--- src/rtl/i2c_scl_timer_pkg.sv ---
// Shared types and defaults for the I2C SCL timing block.
// Also used by the bit engine for the state encoding and default timing values.
package i2c_scl_timer_pkg;

    localparam int CNT_W_D        = 16;
    localparam int DEF_PRESCALE_D = 124;
    localparam int STRETCH_MAX_D  = 25000;

    typedef enum logic [2:0] {
        ST_IDLE  = 3'd0,
        ST_LOW1  = 3'd1,
        ST_LOW2  = 3'd2,
        ST_HIGH1 = 3'd3,
        ST_HIGH2 = 3'd4
    } scl_state_t;

    // Bits needed to hold 0..max_val in the stretch counter.
    function automatic int stretch_bits(input int max_val);
        return (max_val < 1) ? 1 : $clog2(max_val + 1);
    endfunction

endpackage

--- src/rtl/i2c_sync2.sv ---
// Two-flop synchroniser for an asynchronous bus line, resets to the idle (released) level.
// Latency: 2 Clk from d to q.
// Backpressure: none, free-running.
module i2c_sync2 #(
    parameter logic RST_VAL = 1'b1
) (
    input  logic Clk,
    input  logic Rst,
    input  logic d,
    output logic q
);

    logic meta;

    always_ff @(posedge Clk or posedge Rst) begin
        if (Rst) begin
            meta <= RST_VAL;
            q    <= RST_VAL;
        end else begin
            meta <= d;
            q    <= meta;
        end
    end

endmodule

--- src/rtl/i2c_scl_timer.sv ---
// SCL bit-timing generator: splits each SCL cycle into four quarters and drives open-drain SCL.
// Latency: Scl_fall one Clk after IDLE sees Enable; all phase strobes registered and one Clk wide.
// Backpressure: a slave holding SCL low stalls HIGH1 until release or the stretch limit (Timeout).
module i2c_scl_timer
    import i2c_scl_timer_pkg::*;
#(
    parameter int CNT_W        = CNT_W_D,
    parameter int DEF_PRESCALE = DEF_PRESCALE_D,
    parameter int STRETCH_MAX  = STRETCH_MAX_D
) (
    input  logic             Clk,
    input  logic             Rst,
    input  logic             Enable,
    input  logic [CNT_W-1:0] Prescale,
    input  logic             Scl_i,
    output logic             Scl_oe,
    output logic             Busy,
    output logic             Scl_fall,
    output logic             Data_chg,
    output logic             Scl_rise,
    output logic             Sample,
    output logic             Stretch,
    output logic             Timeout
);

    localparam int SW = stretch_bits(STRETCH_MAX);

    scl_state_t       state;
    logic [CNT_W-1:0] q;
    logic [CNT_W-1:0] presc;
    logic [SW-1:0]    scnt;
    logic             scl_s;
    logic             q_done;

    i2c_sync2 #(.RST_VAL(1'b1)) u_scl_sync (
        .Clk (Clk),
        .Rst (Rst),
        .d   (Scl_i),
        .q   (scl_s)
    );

    assign q_done  = (q == presc);
    // Decoded from registered state and the synchroniser output only, so glitch-free.
    assign Stretch = (state == ST_HIGH1) && !scl_s;

    always_ff @(posedge Clk or posedge Rst) begin
        if (Rst) begin
            state    <= ST_IDLE;
            q        <= '0;
            presc    <= CNT_W'(DEF_PRESCALE);
            scnt     <= '0;
            Scl_oe   <= 1'b0;
            Busy     <= 1'b0;
            Scl_fall <= 1'b0;
            Data_chg <= 1'b0;
            Scl_rise <= 1'b0;
            Sample   <= 1'b0;
            Timeout  <= 1'b0;
        end else begin
            Scl_fall <= 1'b0;
            Data_chg <= 1'b0;
            Scl_rise <= 1'b0;
            Sample   <= 1'b0;
            Timeout  <= 1'b0;
            case (state)
                ST_IDLE: begin
                    if (Enable) begin
                        state    <= ST_LOW1;
                        presc    <= Prescale;
                        q        <= '0;
                        Scl_oe   <= 1'b1;
                        Busy     <= 1'b1;
                        Scl_fall <= 1'b1;
                    end
                end
                ST_LOW1: begin
                    if (q_done) begin
                        state    <= ST_LOW2;
                        q        <= '0;
                        Data_chg <= 1'b1;
                    end else begin
                        q <= q + CNT_W'(1);
                    end
                end
                ST_LOW2: begin
                    if (q_done) begin
                        state    <= ST_HIGH1;
                        q        <= '0;
                        scnt     <= '0;
                        Scl_oe   <= 1'b0;
                        Scl_rise <= 1'b1;
                    end else begin
                        q <= q + CNT_W'(1);
                    end
                end
                ST_HIGH1: begin
                    // The high quarter only starts counting once the line is seen released.
                    if (!scl_s) begin
                        if (scnt == SW'(STRETCH_MAX)) begin
                            state   <= ST_IDLE;
                            q       <= '0;
                            Busy    <= 1'b0;
                            Timeout <= 1'b1;
                        end else begin
                            scnt <= scnt + SW'(1);
                        end
                    end else if (q_done) begin
                        state  <= ST_HIGH2;
                        q      <= '0;
                        Sample <= 1'b1;
                    end else begin
                        q <= q + CNT_W'(1);
                    end
                end
                ST_HIGH2: begin
                    if (q_done) begin
                        q <= '0;
                        if (Enable) begin
                            state    <= ST_LOW1;
                            Scl_oe   <= 1'b1;
                            Scl_fall <= 1'b1;
                        end else begin
                            state <= ST_IDLE;
                            Busy  <= 1'b0;
                        end
                    end else begin
                        q <= q + CNT_W'(1);
                    end
                end
                default: begin
                    state  <= ST_IDLE;
                    q      <= '0;
                    Scl_oe <= 1'b0;
                    Busy   <= 1'b0;
                end
            endcase
        end
    end

endmodule

--- config.mk ---
export PLATFORM = asap7
export DESIGN_NAME = i2c_scl_timer
export DESIGN_NICKNAME = d
export VERILOG_FILES = /design/src/rtl/i2c_scl_timer_pkg.sv /design/src/rtl/i2c_sync2.sv /design/src/rtl/i2c_scl_timer.sv
export SDC_FILE = /design/constraint.sdc
export NUM_CORES = 1
export LEC_CHECK = 0
export ABC_AREA = 1
export BUFFER_PORTS_ARGS = -buffer_cell BUFx2_ASAP7_75t_R
export CAP_MARGIN = 20
export CORE_UTILIZATION = 55
export CORNER = TC
export DETAILED_ROUTE_END_ITERATION = 10
export HOLD_SLACK_MARGIN = 10.0
export PLACE_DENSITY = 0.75
export SKIP_LAST_GASP = 1
export SYNTH_ARGS = -nofsm -noshare
export SYNTH_HDL_FRONTEND = slang
export SYNTH_SLANG_ARGS = --single-unit
export TNS_END_PERCENT = 1
--- constraint.sdc ---
# times in ps, capacitances in fF
create_clock -name Clk -period 290 [get_ports Clk]
set_input_delay 14.5 -clock Clk [delete_from_list [all_inputs] [get_ports Clk]]
set_output_delay 14.5 -clock Clk [all_outputs]
set_load 5 [all_outputs]
==> results of run 1 <==
-- layout make-up --
cell class	count	area, sq um	area share
tap	74	2.16	0.0295
timing repair buffer	129	10.3	0.142
inverter	48	2.25	0.0307
sequential	59	22.4	0.306
clock inverter	1	0.0729	0.000998
clock buffer	15	1.33	0.0182
tie	59	2.58	0.0353
multi-input combinational	283	32.0	0.438
-- cell usage after synthesis --
cell type | n | area, sq um
AND2x2 | 8 | 0.700
AND2x4 | 1 | 0.146
AND3x1 | 22 | 1.92
AND3x2 | 1 | 0.102
AND3x4 | 1 | 0.204
AND4x1 | 5 | 0.510
AO21x1 | 9 | 0.787
AO22x1 | 6 | 0.787
AOI21x1 | 6 | 0.700
AOI22x1 | 1 | 0.146
BUFx12f | 1 | 0.262
BUFx2 | 7 | 0.510
BUFx3 | 2 | 0.175
BUFx6f | 3 | 0.437
DFFASRHQNx1 | 59 | 22.4
INVx1 | 43 | 1.88
INVx2 | 3 | 0.175
INVx4 | 2 | 0.175
NAND2x1 | 52 | 4.55
NAND2x2 | 3 | 0.437
NAND3x1 | 8 | 1.28
NOR2x1 | 34 | 2.97
NOR2x2 | 1 | 0.146
NOR3x1 | 3 | 0.481
OA211x2 | 1 | 0.117
OA21x2 | 18 | 1.84
OAI21x1 | 47 | 5.48
OAI22x1 | 9 | 1.31
OR2x2 | 1 | 0.0875
OR3x1 | 3 | 0.262
OR4x1 | 1 | 0.102
OR5x1 | 1 | 0.117
TIEHIx1 | 1 | 0.0437
XNOR2x1 | 10 | 1.75
XNOR2x2 | 10 | 1.60
XOR2x1 | 4 | 0.700
XOR2x2 | 16 | 2.57
-- registers in the layout, indices dropped and copies added (netlist names), 3 cells and up --
signal / flops
presc: 16
q: 16
state: 3
scnt: 15
-- repair_timing --
| item | in CTS | in global routing |
|---|---|---|
| setup buffers | 0 | 1 |
| gates resized for setup | 0 | 1 |
| setup endpoints to repair | 0 | 24 |
| hold endpoints to repair | 43 | 1 |
| hold buffers | 57 | 1 |
-- through the flow --
step                instances  instance area (sq um)  setup slack (ps)
floorplan                 461                   60.4             -4.84
global placement          592                   67.2              13.8
detailed placement        592                   67.2              11.1
CTS                       665                   72.7              4.98
global route              668                   73.0             -2.49
finish                    668                   73.0              3.31
-- cells by family after synthesis --
family	count (synthesis)	share of synthesized area
other	1	0.000756
xor gates and xnor gates	40	0.114
buffers and inverters	61	0.0625
and+or+nand+nor	145	0.243
DFF	59	0.387
AOI/OAI and AO/OA	97	0.193
-- per-layer routing --
layer  GRT usage  part of all wire  wire, um  vias to the layer above
M6             0                 0         0                        0
M7             0                 0         0                        -
M5        0.0260             0.021        22                        0
M4        0.0192             0.083        88                       24
M2         0.220              0.39       414                     2240
M3         0.180              0.50       529                      200
M1             -                 -         -                     1611
-- cells in the final DEF, fill, tap and decap left out, drive strengths merged --
cell type	netlist	routed
AND2	9	9
AND3	24	24
AND4	5	5
AO21	9	9
AO22	6	6
AOI21	6	6
AOI22	1	1
BUF	13	144
DFFASRHQN	59	59
INV	48	49
NAND2	55	56
NAND3	8	8
NOR2	35	35
NOR3	3	3
OA21	18	18
OA211	1	1
OAI21	47	47
OAI22	9	9
OR2	1	1
OR3	3	3
OR4	1	1
OR5	1	1
TIEHI	1	59
XNOR2	20	20
XOR2	20	20
-- worst max-delay path by stage --
stage / endpoint / slack (ps) / cells after the start
global placement: state[1] / 14 / 8
global route: q[6] / -2 / 8
finish: state[1] / 3 / 8
CTS: scnt[7] / 5 / 8
detailed placement: state[1] / 11 / 8
floorplan: scnt[5] / -5 / 10
-- critical path: cells and delay by family, from the launching register on --
kind | cells | cell delay [ps]
AND/OR/NAND/NOR | 4 | 101
AO/OA/AOI/OAI | 2 | 40
buffers and inverters | 2 | 44
flip-flops | 1 | 80
-- power by group --
part,internal (uW),switching (uW),total (uW)
Sequential,248,54.0,302
Clock,71.4,83.8,155
Combinational,260,330,590
==> flow_metrics.tcl, run 1 <==
set metrics [dict create \
    ys_warn_count 1 \
    finalPower_uw 1050 \
    vias 4075 \
    setup_viol 0 \
    cp_cell_sequence "AND3x4, NAND2x1, INVx1, NOR2x1, AO21x1, BUFx3, NAND2x1, OAI21x1" \
    r2r_end "state[1]" \
    clk_pin_slew_ps 29 \
    cp_common_cell "NAND2x1" \
    clkLatencyLatePin_ps 62 \
    grt_pass1_vias 3851 \
    portBuffers 27 \
    syn_inst 403 \
    slew_headroom 0.751 \
    maxCapViolations 0 \
    r2r_slack_ps 3 \
    grt_max_degree 34 \
    nets 609 \
    drive_above_1_share 0.359 \
    ant_nets 0 \
    dp_hpwl_um 772 \
    crit_start "state[2]" \
    start_util 0.567 \
    grt.overflow.total 0 \
    worst-slew-pin-transition_ps 79.7 \
    endpoint_kind "register" \
    grt_pass1_wl_um 1750 \
    cts_tree "done" \
    post_drt_wl_per_cell_um 1.58 \
    post-route-period-util 0.989 \
    utilization 0.716 \
    n_antenna_cell 0 \
    drt-vias-per-instance 6.10 \
    tns_ps 0 \
    reg2reg_from "state[2]" \
    critical_path_arrival_ps 329 \
    crit_type "reg -> reg" \
    drt_wl_total_um 1060 \
    cts-buffers-inserted 9 \
    die_h_um 12.3 \
    gp_congestion 0.564 \
    slowest_stage "DFFASRHQNx1" \
    dr.pass1.iters 4 \
    rsz0062_at_grt "true" \
    syn_area_per_cell_sq_um 0.144 \
    clock_sinks 59 \
    core-area_sq_um 102 \
    worstSetupStartpointType "register" \
    row_count 37 \
    dieArea_sq_um 150 \
    hold_violations 0 \
    worstHoldPathType "in -> async" \
    cellPowerDensity_nw_per_um2 14300 \
    root_buffer "BUFx2" \
    status "finished, final reports clean" \
    cts_buffer_depth 2 \
    io_pins 28 \
    die_w_um 12.3 \
    rr_worst_depth 8 \
    min_period_ps 287 \
    ys_seq_elements 59 \
    drv_slew 0 \
    fin_skew_ps 6.28 \
    drc 0 \
    slowest_delay_ps 80 \
    drt_iter0_drc 98 \
    synth_area_sq_um 57.8 \
    seq_area_frac_synth 0.387 \
    required_ps 332 \
    syn2layout_area_growth_pct 26.3 \
    cp_max_fo 5 \
    ir_drop_uv 6020 \
    max_freq_ghz 3.49 \
    htree_levels 3 \
    leakage_uw 0.0559 \
    n_fill_cell 536 \
    synthDistinctLibCells 37 \
    grt_usage 0.0909 \
    fin_hold_ws_ps 12.9 \
]
Power figures use the tool's default switching activity.
==> inputs of run 2 (changes only) <==
--- a/config.mk
+++ b/config.mk
@@ -8,13 +8,15 @@
 export ABC_AREA = 1
 export BUFFER_PORTS_ARGS = -buffer_cell BUFx2_ASAP7_75t_R
 export CAP_MARGIN = 20
-export CORE_UTILIZATION = 55
+export CORE_UTILIZATION = 50
 export CORNER = TC
 export DETAILED_ROUTE_END_ITERATION = 10
 export HOLD_SLACK_MARGIN = 10.0
-export PLACE_DENSITY = 0.75
+export PLACE_DENSITY = 0.69
 export SKIP_LAST_GASP = 1
 export SYNTH_ARGS = -nofsm -noshare
 export SYNTH_HDL_FRONTEND = slang
+export SYNTH_HIERARCHICAL = 1
+export SYNTH_MINIMUM_KEEP_SIZE = 0
 export SYNTH_SLANG_ARGS = --single-unit
 export TNS_END_PERCENT = 1
==> run 2 against run 1 <==
Compared with the run above:
- clock power is 25% higher
- highest routed layer unchanged
- routed wire length decreased by 0.28%
- critical path type unchanged
- core utilization shrank 7.9 points
- hold slack improved by 3.6 ps
- register-to-register slack gained 6 ps
- clock skew shrank 1.3 ps
- count of clock-buffer cells in the layout is 2 lower
==> flow_metrics.tcl, run 2 <==
set metrics [dict create \
    status "finished, final reports clean" \
    grt.overflow.total 0 \
    clock_sinks 59 \
    swShare 0.442 \
    cts_buffer_depth 2 \
    pwr-share-seq 0.250 \
    syn_inst 429 \
    min_period_ps 281 \
    cts-buffers-inserted 9 \
    comb_power_share 0.595 \
    drc 0 \
    vias 4155 \
    critical_path_arrival_ps 326 \
    post-route-period-util 0.968 \
    power.internal_uw 694 \
    start_util 0.511 \
    io_pins 28 \
    die_w_um 13.0 \
    cellPowerDensity_nw_per_um2 16600 \
    finalPower_uw 1240 \
    slew_headroom 0.576 \
    endpoint_kind "register" \
    nets 627 \
    row_count 40 \
    synth_top_area_frac 0.372 \
    post_drt_wl_per_cell_um 1.52 \
    gp_congestion 0.532 \
    placed_area_sq_um 68.7 \
    ys_warn_count 33 \
    core-area_sq_um 118 \
    crit_type "reg -> reg" \
    rsz0062_at_grt "true" \
    pwr-share-clk 0.155 \
    dp_hpwl_um 776 \
    netlist_top_cells_count "DFFASRHQNx1 (59), NOR2x1 (54), OAI21x1 (48)" \
    max_freq_ghz 3.56 \
    finalNonFillerCells 692 \
    synthDistinctLibCells 30 \
    final_common_cell "BUFx2" \
    hold_violations 0 \
    dieArea_sq_um 168 \
    switchingPower_uw 550 \
    htree_levels 3 \
    synth_top_cell_by_area "DFFASRHQNx1" \
    die_h_um 13.0 \
    required_ps 335 \
    drv_slew 0 \
    drive_above_1_share 0.369 \
    ys_async_sr_fraction 1.00 \
    setup_viol 0 \
    drt_wl_total_um 1050 \
    syn2layout_area_growth_pct 24.8 \
    synth.most_common_cell "DFFASRHQNx1" \
    syn_area_per_cell_sq_um 0.140 \
    dr.pass1.iters 3 \
    cp_max_fo 6 \
    grt_pass1_vias 3983 \
    seq_area_frac_synth 0.372 \
    worst-slew-pin-transition_ps 136 \
    ir_drop_uv 9750 \
    grt_max_degree 35 \
    clk_pin_slew_ps 23 \
    portBuffers 27 \
    cts_resized 0 \
    finalInstanceArea_sq_um 75.1 \
    drt-vias-per-instance 6.00 \
    drt_iter0_drc 100 \
    leakage_uw 0.0570 \
    ys_top_cells_by_area "DFFASRHQNx1 (37%), OAI21x1 (9.3%), NOR2x1 (7.9%), XOR2x2 (5.9%), NAND2x1 (5.8%)" \
    fin_hold_ws_ps 16.5 \
    worstHoldPathType "in -> async" \
    n_antenna_cell 0 \
    synth_area_sq_um 60.1 \
    maxCapViolations 0 \
    top_regs "presc: 16 flops, q: 16 flops, scnt: 15 flops" \
    ant_nets 0 \
    clkLatencyLatePin_ps 62 \
    ys_seq_elements 59 \
    worstSetupStartpointType "register" \
    cts_tree "done" \
    fin_skew_ps 4.94 \
    root_buffer "BUFx4" \
    grt_usage 0.0817 \
    layout_common_cells "BUFx2 (85), DFFASRHQNx1 (59), TIEHIx1 (59)" \
    yosys_most_used_dff "DFFASRHQNx1" \
    grt_pass1_wl_um 1790 \
    dp.cells 616 \
]
==> run 2: worst paths after layout <==
| check | startpoint | endpoint | slack (ps) | depth (start not counted) |
|---|---|---|---|---|
| worst min register to register | u_scl_sync/meta | u_scl_sync/q | 51 | 1 |
| min in group Clk | Enable | Scl_fall | 18 | 5 |
| worst max register to register | q[1] | q[13] | 9 | 7 |
| worst max-delay path | q[1] | q[13] | 9 | 7 |
| max in group asynchronous | Rst | scnt[11] | 164 | 6 |
| worst min-delay path | Rst | u_scl_sync/q | 17 | 6 |
==> run 2: kinds of logic (layout without fill, tap and decap cells) <==
| kind of cell | count (synthesis) | count (layout) | share of synthesized area |
|---|---|---|---|
| compound gates | 97 | 97 | 0.181 |
| xor+xnor | 44 | 44 | 0.118 |
| other cells | 2 | 59 | 0.00145 |
| flops | 59 | 59 | 0.372 |
| buf+inv | 69 | 195 | 0.0761 |
| simple gates | 158 | 158 | 0.251 |
==> run 2: timing repair <==
action / in CTS / in global routing
hold buffers: 57 / 0
endpoints found under the setup margin: 0 / 14
setup buffers: 0 / 3
hold endpoints to repair: 44 / 0
==> run 2: layer usage <==
metal | track usage | wire, um | vias to the layer above
M1 | - | - | 1673
M2 | 0.184 | 404 | 2291
M3 | 0.171 | 547 | 168
M4 | 0.0227 | 78 | 23
M5 | 0.0213 | 20 | 0
M6 | 0 | 0 | 0
M7 | 0 | 0 | -
==> run 2: power groups by stage <==
| stage | Clock [uW] | Combinational (uW) | Sequential (uW) |
|---|---|---|---|
| 2_1_floorplan | 0 | 603 | 307 |
| 3_3_place_gp | 0 | 670 | 315 |
| 3_5_place_dp | 0 | 673 | 316 |
| 4_1_cts | 195 | 725 | 311 |
| 5_1_grt | 202 | 773 | 315 |
| 6_report | 193 | 740 | 311 |
==> run 2: stage by stage <==
step	util	TNS (ps)	setup WS [ps]
3_5_place_dp	0.584	0	7.71
4_1_cts	0.634	0	5.39
2_1_floorplan	-	-33.1	-4.25
3_3_place_gp	0.584	0	8.02
6_report	0.637	0	9.34
5_1_grt	0.637	-0.380	-0.380
==> run 2: critical path, stage by stage, from the launching register on <==
cell,delay (ps)
DFFASRHQNx1,76
BUFx3,33
OR4x1,43
NOR2x1,32
NAND2x1,23
NOR2x1,15
XOR2x2,29
OAI21x1,12
==> run 2: area by class of cell <==
type	count	area (sq um)
clock buffer	13	1.55
sequential	59	22.4
tap	80	2.33
multi-input combinational	299	33.1
timing repair buffer	129	10.5
inverter	50	2.36
tie	59	2.58
clock inverter	3	0.233
fill	616	42.7
==> inputs of run 3 (changes only) <==
--- a/config.mk
+++ b/config.mk
@@ -5,14 +5,13 @@
 export SDC_FILE = /design/constraint.sdc
 export NUM_CORES = 1
 export LEC_CHECK = 0
-export ABC_AREA = 1
 export BUFFER_PORTS_ARGS = -buffer_cell BUFx2_ASAP7_75t_R
 export CAP_MARGIN = 20
 export CORE_UTILIZATION = 50
 export CORNER = TC
 export DETAILED_ROUTE_END_ITERATION = 10
 export HOLD_SLACK_MARGIN = 10.0
-export PLACE_DENSITY = 0.69
+export PLACE_DENSITY = 0.7
 export SKIP_LAST_GASP = 1
 export SYNTH_ARGS = -nofsm -noshare
 export SYNTH_HDL_FRONTEND = slang
==> run 3 against run 2 <==
Compared with the run above:
- the flow now finishes with violations (negative setup slack)
- power down 10%
- final area is 12% lower
- via count shrank 8.6%
- combinational power decreased by 16%
- register-to-register slack got worse by 50 ps
- critical endpoint is now q[1]
- sequential cell count unchanged
- synthesized cell count down 23%
- clock skew rose by 1.6 ps
- worst setup slack got worse by 50 ps
- sequential power about the same
==> flow_metrics.tcl, run 3 <==
set metrics [dict create \
    cellPowerDensity_nw_per_um2 16900 \
    dieArea_sq_um 141 \
    slowest_stage "DFFASRHQNx1" \
    fin_skew_ps 6.54 \
    clock_sinks 59 \
    maxCapViolations 0 \
    multiInputGateArea_sq_um 23.0 \
    drv_slew 0 \
    violations "negative setup slack" \
    ys_seq_elements 59 \
    dr.pass1.iters 4 \
    gp_congestion 0.598 \
    r2r_end "q[1]" \
    grt_usage 0.0921 \
    hold_violations 0 \
    seq_area_sq_um 22.4 \
    drt-vias-per-instance 6.20 \
    syn_inst 330 \
    yosys_most_used_dff "DFFASRHQNx1" \
    path_buf_inv 1 \
    critical_path_arrival_ps 387 \
    crit_family "compound AO/OA/AOI/OAI gates" \
    endpoint_kind "register" \
    worstHoldPathType "in -> async" \
    io_pins 28 \
    required_ps 346 \
    n_fill_cell 472 \
    syn_area_per_cell_sq_um 0.147 \
    portBuffers 27 \
    crit_type "reg -> reg" \
    synth_top_cell_by_area "DFFASRHQNx1" \
    cp_common_cell "AO21x1" \
    grt_max_degree 33 \
    worst-slew-pin-transition_ps 130 \
    synth.most_common_cell "DFFASRHQNx1" \
    nets 556 \
    htree_levels 3 \
    fin_hold_ws_ps 17.3 \
    reg2reg_from "q[3]" \
    syn2layout_area_growth_pct 36.2 \
    drt_wl_total_um 985 \
    layout_common_cells "BUFx2 (95), BUFx3 (61), DFFASRHQNx1 (59), TIEHIx1 (59), INVx1 (32)" \
    netlist_top_cells_count "DFFASRHQNx1 (59), INVx1 (33), OA21x2 (27)" \
    post-route-period-util 1.14 \
    finalPower_uw 1120 \
    grt_pass1_wl_um 1660 \
    grt.overflow.total 0 \
    ys_warn_count 33 \
    drive_above_1_share 0.466 \
    grt_pass1_vias 3588 \
    ir_drop_uv 6300 \
    synth_top_area_frac 0.461 \
    root_buffer "BUFx2" \
    leakage_uw 0.0547 \
    rsz0062_at_grt "true" \
    cts_resized 0 \
    slowest_delay_ps 76 \
    setup_viol 40 \
    post_drt_wl_per_cell_um 1.61 \
    place_ws_ps -37.0 \
    ys_top_cells_by_area "DFFASRHQNx1 (46%), OA21x2 (5.7%), XOR2x2 (5.6%), OAI21x1 (5.5%), NAND2x1 (4.5%)" \
    drt_iter0_drc 72 \
    min_period_ps 331 \
    row_count 36 \
    rr_worst_depth 7 \
    dp.cells 534 \
    die_w_um 11.9 \
    cts_tree "done" \
    n_antenna_cell 0 \
    clkLatencyLatePin_ps 63 \
    r2r_slack_ps -41 \
    final_common_cell "BUFx2" \
    vias 3798 \
    die_h_um 11.9 \
    clk_pin_slew_ps 32 \
    synth_area_sq_um 48.6 \
    worstSetupStartpointType "register" \
    ys_async_sr_fraction 1.00 \
    finalNonFillerCells 613 \
    drc 0 \
    synthDistinctLibCells 35 \
    start_util 0.508 \
    top_regs "presc: 16 flops, q: 16 flops, scnt: 15 flops" \
    cts-buffers-inserted 9 \
    dp_hpwl_um 679 \
    status "finished, violations left" \
    slew_headroom 0.592 \
    cp_max_fo 12 \
    setup_ws_ps -40.9 \
    cts_buffer_depth 2 \
    core-area_sq_um 95.5 \
    seq_area_frac_synth 0.461 \
    ant_nets 0 \
    max_freq_ghz 3.02 \
    cp_cell_sequence "XOR2x2, OR4x1, OR5x1, OA211x2, BUFx6f, AO21x1, AO21x1" \
]
run 3: cell count changes after synthesis, moves of 11 or more:
cell	delta
OR3x1	+19
OAI21x1	-25
OR4x1	+11
OA21x2	+27
NAND2x1	-15
XNOR2x2	-19
NOR2x1	-52
run 3: power breakdown:
group / switching [uW] / internal [uW]
combinational: 280 / 343
clock: 90.1 / 91.7
sequential: 50.5 / 262
run 3: worst register-to-register path: cells and delay by family, from the launching register on:
kind,cells,stage delay [ps]
flops,1,76
xor+xnor,1,36
buf+inv,1,26
compound gates,3,95
simple gates,2,91
run 3: what timing repair did:
action | 4_1_cts | 5_1_grt
setup buffers | 4 | 0
endpoints found under the setup margin | 40 | 41
endpoints found under the hold margin | 46 | 0
hold buffers | 58 | 0
cloned | 1 | 0
pin swaps | 5 | 3
run 3: cell families after synthesis:
kind of cell           Yosys count  synth area share
AO/OA/AOI/OAI                   91             0.206
XOR/XNOR                        17            0.0562
buffers and inverters           53            0.0664
flip-flops                      59             0.461
other                            2           0.00180
AND/OR/NAND/NOR                108             0.209
run 3: worst max-delay path by stage:
stage	slack, ps	endpoint	cells after the start	from
6_report	-41	q[1]	7	q[3]
5_1_grt	-43	q[1]	7	q[0]
4_1_cts	-37	q[3]	6	q[12]
3_5_place_dp	-37	q[14]	6	q[0]
3_3_place_gp	-34	q[14]	6	q[0]
2_1_floorplan	-51	q[14]	6	q[0]
run 3: per-stage QoR:
stage | instance area [sq um] | TNS [ps] | utilization
3_3_place_gp | 59.8 | -755 | 0.626
2_1_floorplan | 51.0 | -1032 | -
4_1_cts | 66.1 | -1089 | 0.692
6_report | 66.1 | -1089 | 0.692
5_1_grt | 66.1 | -1347 | 0.692
3_5_place_dp | 59.8 | -886 | 0.626
run 3: layout make-up:
class,instances,share of cell area
Clock buffer,14,0.0229
Clock inverter,2,0.00243
Inverter,36,0.0254
Multi-Input combinational cell,217,0.347
Sequential cell,59,0.338
Tap cell,72,0.0318
Tie cell,59,0.0390
Timing Repair Buffer,154,0.193
run 3: metal layers:
layer,track usage,vias to the layer above,routed length [um]
M7,0,-,0
M6,0,0,0
M5,0.0211,0,18
M4,0.0279,19,92
M3,0.180,218,481
M2,0.224,2070,393
M1,-,1491,-
